==> config.mk <==
export PLATFORM = asap7
export DESIGN_NAME = instruction_memory
export DESIGN_NICKNAME = d
export VERILOG_FILES = /design/src/rtl/cpu8_pkg.sv /design/src/rtl/instruction_memory_alu8.sv /design/src/rtl/instruction_memory.sv
export SDC_FILE = /design/constraint.sdc
export NUM_CORES = 1
export LEC_CHECK = 0
export BUFFER_PORTS_ARGS = -buffer_cell BUFx2_ASAP7_75t_R
export CORE_ASPECT_RATIO = 1.1
export CORE_MARGIN = 2
export CORE_UTILIZATION = 68
export CORNER = TC
export CTS_CLUSTER_SIZE = 20
export DETAILED_ROUTE_END_ITERATION = 6
export MAX_ROUTING_LAYER = M5
export PLACE_DENSITY = 0.95
export SYNTH_ARGS = -nofsm -noshare
export SYNTH_HDL_FRONTEND = slang
export SYNTH_SLANG_ARGS = --single-unit
==> constraint.sdc <==
# times in ps, capacitances in fF
create_clock -name clk -period 1980 [get_ports clk]
set_clock_uncertainty 20 [all_clocks]
set_input_delay 99 -clock clk [delete_from_list [all_inputs] [get_ports clk]]
set_output_delay 99 -clock clk [all_outputs]
set_load 1 [all_outputs]
==> src/rtl/cpu8_pkg.sv <==
// Shared definitions for the 8-bit CPU execute stage: data/opcode widths,
// result-file depth, the opcode map and the compare-result bit positions.
package cpu8_pkg;

  // Datapath and opcode widths.
  localparam int DATA_W = 8;
  localparam int OP_W   = 3;

  // Result file holds one entry per opcode.
  localparam int RF_DEPTH = 8;

  // Opcode map. The opcode value doubles as the result-file address.
  localparam logic [OP_W-1:0] OP_ADD  = 3'd0;
  localparam logic [OP_W-1:0] OP_SUB  = 3'd1;
  localparam logic [OP_W-1:0] OP_AND  = 3'd2;
  localparam logic [OP_W-1:0] OP_OR   = 3'd3;
  localparam logic [OP_W-1:0] OP_XOR  = 3'd4;
  localparam logic [OP_W-1:0] OP_MUL  = 3'd5;
  localparam logic [OP_W-1:0] OP_DIV  = 3'd6;
  localparam logic [OP_W-1:0] OP_COMP = 3'd7;

  // Bit positions inside the compare result; all other bits read as zero.
  localparam int CMP_GT_BIT = 0;
  localparam int CMP_EQ_BIT = 1;
  localparam int CMP_LT_BIT = 2;

  // Quotient returned when dividing by zero (carry is raised alongside).
  localparam logic [DATA_W-1:0] DIV_ZERO_RES = 8'hFF;

  // Packed ALU response: flag plus result byte.
  typedef struct packed {
    logic              carry;
    logic [DATA_W-1:0] res;
  } alu_resp_t;

endpackage : cpu8_pkg

==> src/rtl/instruction_memory_alu8.sv <==
// Purely combinational 8-bit ALU. Implements the eight operations of the
// execute stage, including the divide-by-zero substitution. The carry flag
// means carry (add), borrow (sub), high-byte-nonzero (mul) or error (div).
import cpu8_pkg::*;

module alu8 (
  input  logic [DATA_W-1:0] a,
  input  logic [DATA_W-1:0] b,
  input  logic [OP_W-1:0]   sel,
  output logic [DATA_W-1:0] res,
  output logic              carry
);

  // Wide intermediates so the carry/borrow/overflow bits are explicit.
  logic [DATA_W:0]     sum;
  logic [DATA_W:0]     diff;
  logic [2*DATA_W-1:0] prod;
  logic [DATA_W-1:0]   quot;
  logic                div_zero;
  logic [DATA_W-1:0]   divisor;
  logic [DATA_W-1:0]   cmp_res;

  // Shared arithmetic: every operation is evaluated, sel picks one below.
  always_comb begin
    sum      = {1'b0, a} + {1'b0, b};
    diff     = {1'b0, a} - {1'b0, b};
    prod     = {{DATA_W{1'b0}}, a} * {{DATA_W{1'b0}}, b};
    div_zero = (b == '0);
    // Substitute a divisor of 1 so the divider never sees zero; the result
    // is overridden below anyway when b is zero.
    divisor  = div_zero ? {{(DATA_W-1){1'b0}}, 1'b1} : b;
    quot     = a / divisor;
    cmp_res             = '0;
    cmp_res[CMP_GT_BIT] = (a > b);
    cmp_res[CMP_EQ_BIT] = (a == b);
    cmp_res[CMP_LT_BIT] = (a < b);
  end

  // Operation select: result byte and flag for the chosen opcode.
  always_comb begin
    res   = '0;
    carry = 1'b0;
    case (sel)
      OP_ADD: begin
        res   = sum[DATA_W-1:0];
        carry = sum[DATA_W];
      end
      OP_SUB: begin
        // The ninth bit of the wide difference is the borrow (a < b).
        res   = diff[DATA_W-1:0];
        carry = diff[DATA_W];
      end
      OP_AND: begin
        res = a & b;
      end
      OP_OR: begin
        res = a | b;
      end
      OP_XOR: begin
        res = a ^ b;
      end
      OP_MUL: begin
        res   = prod[DATA_W-1:0];
        carry = |prod[2*DATA_W-1:DATA_W];
      end
      OP_DIV: begin
        if (div_zero) begin
          res   = DIV_ZERO_RES;
          carry = 1'b1;
        end else begin
          res = quot;
        end
      end
      OP_COMP: begin
        res = cmp_res;
      end
      default: begin
        res   = '0;
        carry = 1'b0;
      end
    endcase
  end

endmodule : alu8

==> src/rtl/instruction_memory.sv <==
// Execute stage of the 8-bit CPU: a two-stage registered ALU plus an
// 8-entry result file that remembers the last result of each opcode.
//
// Flow: there is no valid/ready handshake. Every rising edge accepts a new
// (a, b, opcode) triple and retires the one accepted on the previous edge,
// so the stage never stalls and results appear exactly two edges after
// their inputs. Reset is asynchronous and discards anything in flight.
import cpu8_pkg::*;

module instruction_memory (
  input  logic              clk,
  input  logic              rst,
  input  logic [DATA_W-1:0] a,
  input  logic [DATA_W-1:0] b,
  input  logic [OP_W-1:0]   opcode,
  output logic [OP_W-1:0]   alu_sel,
  output logic [DATA_W-1:0] alu_out,
  output logic              carry_out,
  output logic [DATA_W-1:0] data_out
);

  // Operand pipeline registers (opcode register is the alu_sel output).
  logic [DATA_W-1:0] a_r;
  logic [DATA_W-1:0] b_r;

  // Combinational ALU response for the operation held in the pipeline.
  logic [DATA_W-1:0] alu_res;
  logic              alu_carry;

  // Result file: one entry per opcode.
  logic [DATA_W-1:0] rf [RF_DEPTH];

  // Read port with write-first bypass.
  logic [DATA_W-1:0] rd_data;

  alu8 u_alu8 (
    .a     (a_r),
    .b     (b_r),
    .sel   (alu_sel),
    .res   (alu_res),
    .carry (alu_carry)
  );

  // Stage 1: capture operands and opcode every cycle.
  always_ff @(posedge clk or posedge rst) begin
    if (rst) begin
      a_r     <= '0;
      b_r     <= '0;
      alu_sel <= '0;
    end else begin
      a_r     <= a;
      b_r     <= b;
      alu_sel <= opcode;
    end
  end

  // Stage 2: register the ALU result and its flag.
  always_ff @(posedge clk or posedge rst) begin
    if (rst) begin
      alu_out   <= '0;
      carry_out <= 1'b0;
    end else begin
      alu_out   <= alu_res;
      carry_out <= alu_carry;
    end
  end

  // Result file write: the retiring result lands in the entry of its opcode.
  always_ff @(posedge clk or posedge rst) begin
    if (rst) begin
      for (int i = 0; i < RF_DEPTH; i++) begin
        rf[i] <= '0;
      end
    end else begin
      rf[alu_sel] <= alu_res;
    end
  end

  // Read address selection: forward the result being written when it targets
  // the same entry, so the read sees the new value on the same edge.
  always_comb begin
    rd_data = rf[opcode];
    if (opcode == alu_sel) begin
      rd_data = alu_res;
    end
  end

  // Registered read port.
  always_ff @(posedge clk or posedge rst) begin
    if (rst) begin
      data_out <= '0;
    end else begin
      data_out <= rd_data;
    end
  end

endmodule : instruction_memory

# Word level (Yosys, flattened, before mapping)
# Index checks and enable logic that the tools add are counted.
# Widths: inputs -> output; s select.
[word_totals] register_bits=100 latchBits=0 mem_bits_rw=0 mem_bits_ro=0 in_bits=21 output_inout_bits=20 wordCells=53 mem_count=0
[classes] addsub=2 mul=1 div=1 n_lt_le_gt_ge=5 n_eq_ne=9 shifts=0 mux=12 bitwise=5 reduce_logical=4
[ops] operator="$bwmux 64" count=1
[ops] operator="$pmux 8 s8" count=1
[ops] operator="$mux 8" count=6
[ops] operator="$bmux 8 s3" count=1
[ops] operator="$demux 8 s3" count=1
[ops] operator="$mul 8x8->16" count=1
[ops] operator="$eq 3x3->1 const B" count=4
[ops] operator="$add 8x8->9" count=1
[ops] operator="$sub 8x8->9" count=1
[ops] operator="$and 8x8->8" count=1
[ops] operator="$div 8x8->8" count=1
[ops] operator="$eq 8x8->1" count=1
[ops] operator="$ge 4x4->1 const B" count=2
[ops] operator="$gt 8x8->1" count=1
[ops] operator="$logic_not 8->1" count=1
[ops] operator="$lt 8x8->1" count=1
[ops] operator="$not 3->4" count=2
[ops] operator="$or 8x8->8" count=1
[ops] operator="$reduce_or 8->1" count=1
[ops] operator="$xor 8x8->8" count=1
[ops] operator="$eq 3x2->1 const B" count=2
[ops] operator="$lt 4x1->1 const B" count=1
[ops] operator="$pmux 1 s4" count=1
[ops] operator="$eq 3x1->1 const B" count=1
[ops] operator="4 further kinds" count=4

# Longest topological paths before layout
# Gate-level depths: netlist (run 1).
[depth] ltp_word=6 depth_mapped=44 mapped_depth_nobuf=42

# By module
# A second synthesis (run 1) with hierarchy kept.
[hier_totals] cells_unflattened=1124 hier_area_um2=146.004
[by_module_without_submodules] mod="alu8" instances=1 cells_per_inst=712 area_each_um2=78.557 seq_area_each_um2=0.000
[by_module_without_submodules] mod="instruction_memory" instances=1 cells_per_inst=412 area_each_um2=67.447 seq_area_each_um2=37.908

# Worst setup path after synthesis (run 1)
# No wires, ideal clock.
[synth_path] kind="register to register" start="register b_r[5]" end="register data_out[0]" setup_ps=8.7 arrival_ps=1286.6 required_time_ps=1951.3 path_slack_ps=664.7 stages_incl_launch_ff=45 n_path_buf=2 synth_period_minus_slack_ps=1315.3 path_cell_list="DFFASRHQNx1 BUFx4f NAND3x1 AOI211x1 OR3x1 AO221x1 XNOR2x2 INVx1 FAx1 INVx1 AOI21x1 AOI22x1 NAND3x1 AND3x1 XNOR2x2 FAx1 INVx1 AO221x1 [9 not listed] OA21x2 OA211x2 BUFx6f AND2x2 XNOR2x2 INVx1 FAx1 AND2x2 AOI221x1 AO221x1 AND2x2 AOI21x1 OA211x2 AO221x1 OA31x2 OA211x2 OA21x2 AO32x1"
[synth_between] elab_chain_len=6 elab_cells_between_ends=7 classes_between="div: 1; order compare: 1; mux: 4; reduce/logical: 1"
[synth_rtl] element="start, declared" line="instruction_memory.sv:24" source="logic [DATA_W-1:0] b_r;"
[synth_rtl] element="start signal, assigned" line="instruction_memory.sv:48" source="b_r <= '0;"
[synth_rtl] element="start signal, assigned" line="instruction_memory.sv:52" source="b_r <= b;"
[synth_rtl] element="$logic_not 8->1" line="instruction_memory_alu8.sv:28" source="div_zero = (b == '0);"
[synth_rtl] element="$mux 8" line="instruction_memory_alu8.sv:31" source="divisor = div_zero ? {{(DATA_W-1){1'b0}}, 1'b1} : b;"
[synth_rtl] element="$div 8x8->8" line="instruction_memory_alu8.sv:32" source="quot = a / divisor;"
[synth_rtl] element="$mux 8" line="instruction_memory_alu8.sv:67" source="if (div_zero) begin"
[synth_rtl] element="$pmux 8 s8 (*)" line="instruction_memory_alu8.sv:43" source="case (sel)"
[synth_rtl] element="$mux 8 (*)" line="instruction_memory.sv:83" source="if (opcode == alu_sel) begin"
[synth_rtl] element="via rd_data[0]" line="instruction_memory.sv:34" source="logic [DATA_W-1:0] rd_data;"
[synth_rtl] element="end signal, assigned" line="instruction_memory.sv:93" source="data_out <= rd_data;"
[synth_rtl] element="end, declared" line="instruction_memory.sv:19" source="output logic [DATA_W-1:0] data_out"
# Mark *: on every way through the listed nets, which the timed path passes. The rest lies on a longest branch.

# Worst setup path after layout (run 1)
[layout_path] start="register b_r[1]" end="register data_out[0]"
# Same word-level chain as after synthesis.

==> results of run 1 <==
[stage by stage]
stage	setup WS [ps]	utilization, %	hold slack (ps)	area [um2]
5_1_grt	384	72.9	1.61	153
2_1_floorplan	665	-	36.4	151
3_5_place_dp	456	71.7	39.7	150
6_report	425	72.9	5.80	153
3_3_place_gp	494	71.7	38.3	150
4_1_cts	450	72.7	2.86	153
[power groups by stage]
| stage | logic, mW | clock network (mW) | registers (mW) |
|---|---|---|---|
| after floorplan | 0.112 | 0 | 0.0710 |
| after global placement | 0.119 | 0 | 0.0737 |
| after detailed placement | 0.120 | 0 | 0.0740 |
| after CTS | 0.121 | 0.0340 | 0.0724 |
| after global routing | 0.127 | 0.0358 | 0.0730 |
| final | 0.121 | 0.0340 | 0.0725 |
[cell usage in the layout (no fill, tap or decap), drive strengths merged, types with 2 or more instances in the layout]
master / synthesis / layout
AND2: 54 / 54
AND3: 33 / 33
AND4: 15 / 15
AND5: 2 / 2
AO21: 61 / 61
AO211: 10 / 10
AO22: 5 / 5
AO221: 16 / 16
AO222: 2 / 2
AO31: 2 / 2
AO32: 6 / 6
AOI21: 18 / 18
AOI211: 7 / 7
AOI22: 5 / 5
AOI221: 7 / 7
BUF: 85 / 63
CKINVDC: 0 / 2
DFFASRHQN: 100 / 100
FA: 50 / 50
INV: 134 / 137
MAJ: 29 / 29
NAND2: 104 / 104
NAND3: 7 / 7
NOR2: 67 / 67
NOR3: 2 / 2
OA21: 82 / 82
OA211: 58 / 58
OA31: 4 / 4
OAI21: 20 / 20
OR2: 40 / 40
OR3: 35 / 35
OR4: 12 / 12
OR5: 6 / 6
TIEHI: 1 / 100
XNOR2: 46 / 46
XOR2: 17 / 17
[cell type report]
cell class	count	area share [%]
Multi-Input combinational cell	826	62.4
Tap cell	112	2.13
Tie cell	100	2.86
Timing Repair Buffer	52	2.53
Inverter	134	3.88
Sequential cell	100	24.8
Clock inverter	5	0.619
Clock buffer	11	0.762
[worst paths after layout]
path | to | cells after the start | slack (ps)
hold reg to reg | rf[7] | 1 | 39
max in group asynchronous | rf[40] | 3 | 1764
setup / recovery | data_out[0] | 43 | 425
hold / removal | a_r[0] | 1 | 6
setup reg to reg | data_out[0] | 43 | 425
min in group asynchronous | carry_out | 2 | 22
[per-layer routing]
metal	vias up	GRT usage [%]	routed length, um
M7	-	-	0
M6	0	-	0
M5	0	1.74	70
M4	91	1.97	411
M3	941	23.4	1660
M2	5901	22.8	904
M1	3827	-	-
[sequential cells by signal (all words and copies together) (netlist names)]
register   flops
rf            64
a_r            8
alu_out        8
b_r            8
data_out       8
alu_sel        3
carry_out      1
[kinds of logic after synthesis]
logic type                 Yosys count  synth area share [%]
other                                1                0.0299
DFF                                100                  25.9
buffers and inverters              219                  8.71
adders and majority gates           79                  9.58
and+or+nand+nor                    377                  23.7
AOI/OAI and AO/OA                  307                  25.1
xor gates and xnor gates            63                  6.93
==> run metrics, run 1 <==
HPWL after DPL 2.26 mm; VDD IR max 0.486 mV; Starting Density 69.7%; outcome finished clean; area grow syn2layout 4.64%; clock latency on the worst-skew pair 70 ps; Comb power frac 53.3%; DRT iter0 DRCs 428; H-Tree Level Count 3; clk root buf BUFx4; Pwr Total 228 uW; Tmin final 1555 ps; CP startpoint kind flip-flop; Cells after Synth 1146; DRC Markers 0; leakage 98.2 nW; share of post-route cells with drive strength above 1 34.6%; count of warnings emitted by yosys 1; Vias/cell 8.03; TritonCTS Buffers 9; Netlist cell types 53; die area 348 um2; Worst R2R Start b_r[1]; P_sw 91.4 uW; Setup CP Type flip-flop to flip-flop; CTS clk-pin slew, worst paths 31 ps; Filler cells 970; Synth area leaders DFFASRHQNx1 26%, FAx1 7.0%, NAND2x1 6.2%; global-route wire length before repair 4.86 mm; area of the multi-input gates 95.6 um2; syn avg cell area 0.128 um2; I/O Pins 41; sequential share of power 31.8%; Chip Height 19.4 um; DRT Wirelength 3.05 mm; Die Wd 18.0 um; Most used DFF post-synth DFFASRHQNx1; Max-slew headroom 31.9%; measured slew at the worst slew-check pin 218 ps; register area 37.9 um2; final hold violations 0; TritonCTS clock tree built; clock share of power 14.9%; CP Max Fanout 29; Cell Int Power 136 uW; WP data arrival 1600 ps; fraction of registers with async set/reset 100%; Yosys reg bits 100; Core ar. 210 um2; vias in the first global route 9825; Routed wire per std cell 2.27 um; cell family with most CP delay compound AO/OA/AOI/OAI gates; Setup crit end kind flip-flop; max incr delay on CP 97 ps; total number of vias 10800; Critical Path RT 2025 ps; CTS Hold Bufs 0; Sum Neg Setup Slack 0 ps; final non-filler cell total 1340; Placer Congestion 0.701; post-synth top area cell DFFASRHQNx1; Tot GR Track Use 13.5%; clock sinks 100; Mapped Area 146 um2; Post-CTS Setup Bufs 0; Max-Cap Viols 0; Cell Count Post-Placement 1318; largest net degree at the start of global routing 67; Final Setup Violations 0; most frequent CP cell INVx1; DRT Pass-1 Iters 4; Max Transition Viols Final 0; gr ovfl total 0; diode count 0; cts repair resizes 0; WP buf/inv 6; final layout net count 1294; pwr/cell area 1490 nW/um2; Clock Tree Buf Depth 2; Rows 56; Tcrit/Tclk final 78.5%; worst hold path type input pin to flip-flop; Critical Path Start b_r[1]; Crit-path slowest cell INVx1; Seq/Total Area, Yosys 25.9%; most common cell in the netlist INVx1; hold_sp a[0]; RSZ-0062 raised after global routing no; antenna viol nets, final 0; Max Freq 643 MHz; Net Sw Frac 40.1%; Port Buf Inserts 40; Post-synth top cells 132 x INVx1, 104 x NAND2x1, 100 x DFFASRHQNx1; area share of the largest cell type after synthesis 25.9%
Power figures use the tool's default switching activity.
==> run 2: changes to the inputs <==
--- a/config.mk
+++ b/config.mk
@@ -8,12 +8,12 @@
 export BUFFER_PORTS_ARGS = -buffer_cell BUFx2_ASAP7_75t_R
 export CORE_ASPECT_RATIO = 1.1
 export CORE_MARGIN = 2
-export CORE_UTILIZATION = 68
+export CORE_UTILIZATION = 63
 export CORNER = TC
 export CTS_CLUSTER_SIZE = 20
 export DETAILED_ROUTE_END_ITERATION = 6
 export MAX_ROUTING_LAYER = M5
-export PLACE_DENSITY = 0.95
+export PLACE_DENSITY = 0.93
 export SYNTH_ARGS = -nofsm -noshare
 export SYNTH_HDL_FRONTEND = slang
 export SYNTH_SLANG_ARGS = --single-unit
==> constraint.sdc (replaced) <==
# times in ps, capacitances in fF
create_clock -name clk -period 1520 [get_ports clk]
set_clock_uncertainty 20 [all_clocks]
set_input_delay 76 -clock clk [delete_from_list [all_inputs] [get_ports clk]]
set_output_delay 76 -clock clk [all_outputs]
set_load 1 [all_outputs]
==> run metrics, run 2 (synthesis results as in run 1) <==
Clock Tree Buf Depth 2; Crit-path slowest cell DFFASRHQNx1; Port Buf Inserts 40; vias in the first global route 10200; Top reg by flops rf; RSZ-0062 raised after global routing no; pwr/cell area 1930 nW/um2; WP data arrival 1471 ps; DRC Markers 0; most common cell after layout, fill and taps aside INVx1; Tcrit/Tclk final 93.7%; CP startpoint kind flip-flop; antenna viol nets, final 0; HPWL after DPL 2.36 mm; Max-Cap Viols 0; Die Wd 18.5 um; Worst R2R Start b_r[6]; clock sinks 100; Tmin final 1425 ps; Placer Congestion 0.698; Max-slew headroom 20.5%; Critical Path RT 1566 ps; max reg flops 64; Filler cells 1062; r2r setup slk 95 ps; Critical Path Start b_r[6]; worst hold path type input pin to asynchronous set/reset pin; Final Setup Violations 0; Setup crit end kind flip-flop; DRT Pass-1 Iters 4; Setup CP Type flip-flop to flip-flop; Vias/cell 7.91; outcome finished clean; Routed wire per std cell 2.34 um; TritonCTS Buffers 9; clk root buf BUFx4; most frequent cells in the layout 131 x INVx1, 104 x NAND2x1, 100 x DFFASRHQNx1, 100 x TIEHIx1, 82 x OA21x2; clock latency on the worst-skew pair 71 ps; Tot GR Track Use 13.5%; VDD IR max 0.947 mV; DRT Wirelength 3.23 mm; GRT M4 Usage 2.01%; diode count 0; cell family with most CP delay compound AO/OA/AOI/OAI gates; final layout net count 1329; cts repair resizes 0; GRT busiest layer M3; post-layout util 68.7%; Max Freq 702 MHz; CP Max Fanout 9; largest net degree at the start of global routing 78; area grow syn2layout 6.44%; Core ar. 227 um2; gr ovfl total 0; M3 Use GR 23.5%; die area 370 um2; total number of vias 10900; Rows 58; share of post-route cells with drive strength above 1 36.4%; H-Tree Level Count 3; global-route wire length before repair 5.09 mm; most frequent CP cell INVx1; grt M2 use 21.9%; TritonCTS clock tree built; CTS clk-pin slew, worst paths 34 ps; I/O Pins 41; WP buf/inv 5; Chip Height 20.0 um; measured slew at the worst slew-check pin 254 ps; final hold violations 0; Max Transition Viols Final 0; DRT iter0 DRCs 455; max incr delay on CP 103 ps; Starting Density 64.5%; leakage 101 nW; Sum Neg Setup Slack 0 ps
==> run 2: cell types whose count changed in the layout (fill, tap and decap cells not counted) <==
cell	previous run	this run
INVx4	0	2
INVx8	0	1
BUFx2	47	74
INVx6	0	1
BUFx3	6	13
INVx3	3	2
INVx5	2	1
CKINVDCx5p33	1	0
==> run 2: worst min-delay path, stage by stage <==
cell and delay, ps:
BUFx2 15, BUFx2 19, INVx3 27
==> run 2: worst paths after layout <==
check,endpoint,cells after the start
min in group clk,a_r[1],3
hold reg to reg,rf[6],1
setup / recovery,data_out[0],42
max in group asynchronous,a_r[6],4
setup reg to reg,data_out[0],42
hold / removal,carry_out,3
==> run 2: cell type report <==
| class | count | area, um2 | share of cell area (%) |
|---|---|---|---|
| inverters | 134 | 5.93 | 3.81 |
| clock buffers | 10 | 1.09 | 0.702 |
| well taps | 116 | 3.38 | 2.17 |
| repair buffers | 87 | 6.53 | 4.20 |
| multi-input cells | 826 | 95.6 | 61.4 |
| tie cells | 100 | 4.37 | 2.81 |
| clock inverters | 6 | 0.889 | 0.571 |
| flip-flops and latches | 100 | 37.9 | 24.4 |
==> run 2: metal layers <==
metal,up-vias,wire length [um]
M1,3897,-
M2,6006,943
M3,936,1770
M4,70,425
M5,0,83
M6,0,0
M7,-,0
==> run 2: stage by stage <==
step                      power (mW)  area [um2]  hold slack [ps]  std cells  setup slack (ps)
final                          0.301         156             10.9       1379              95.2
after global routing           0.311         156             9.10       1379              53.1
after global placement         0.251         151             38.4       1329               151
after CTS                      0.300         156             10.6       1379               114
after detailed placement       0.255         151             38.3       1329               120
after floorplan                0.239         151             36.4       1245               205
==> run 2: repair_timing <==
item / 4_1_cts / 5_1_grt
setup buffers: 0 / 0
hold buffers: 34 / 0
endpoints found under the hold margin: 40 / 0
==> run 2: power breakdown <==
part	switching, mW	total (mW)	internal, mW	leakage (nW)
registers	0.0109	0.0934	0.0825	17.8
clock network	0.0300	0.0457	0.0157	2.18
logic	0.0811	0.162	0.0803	81.0
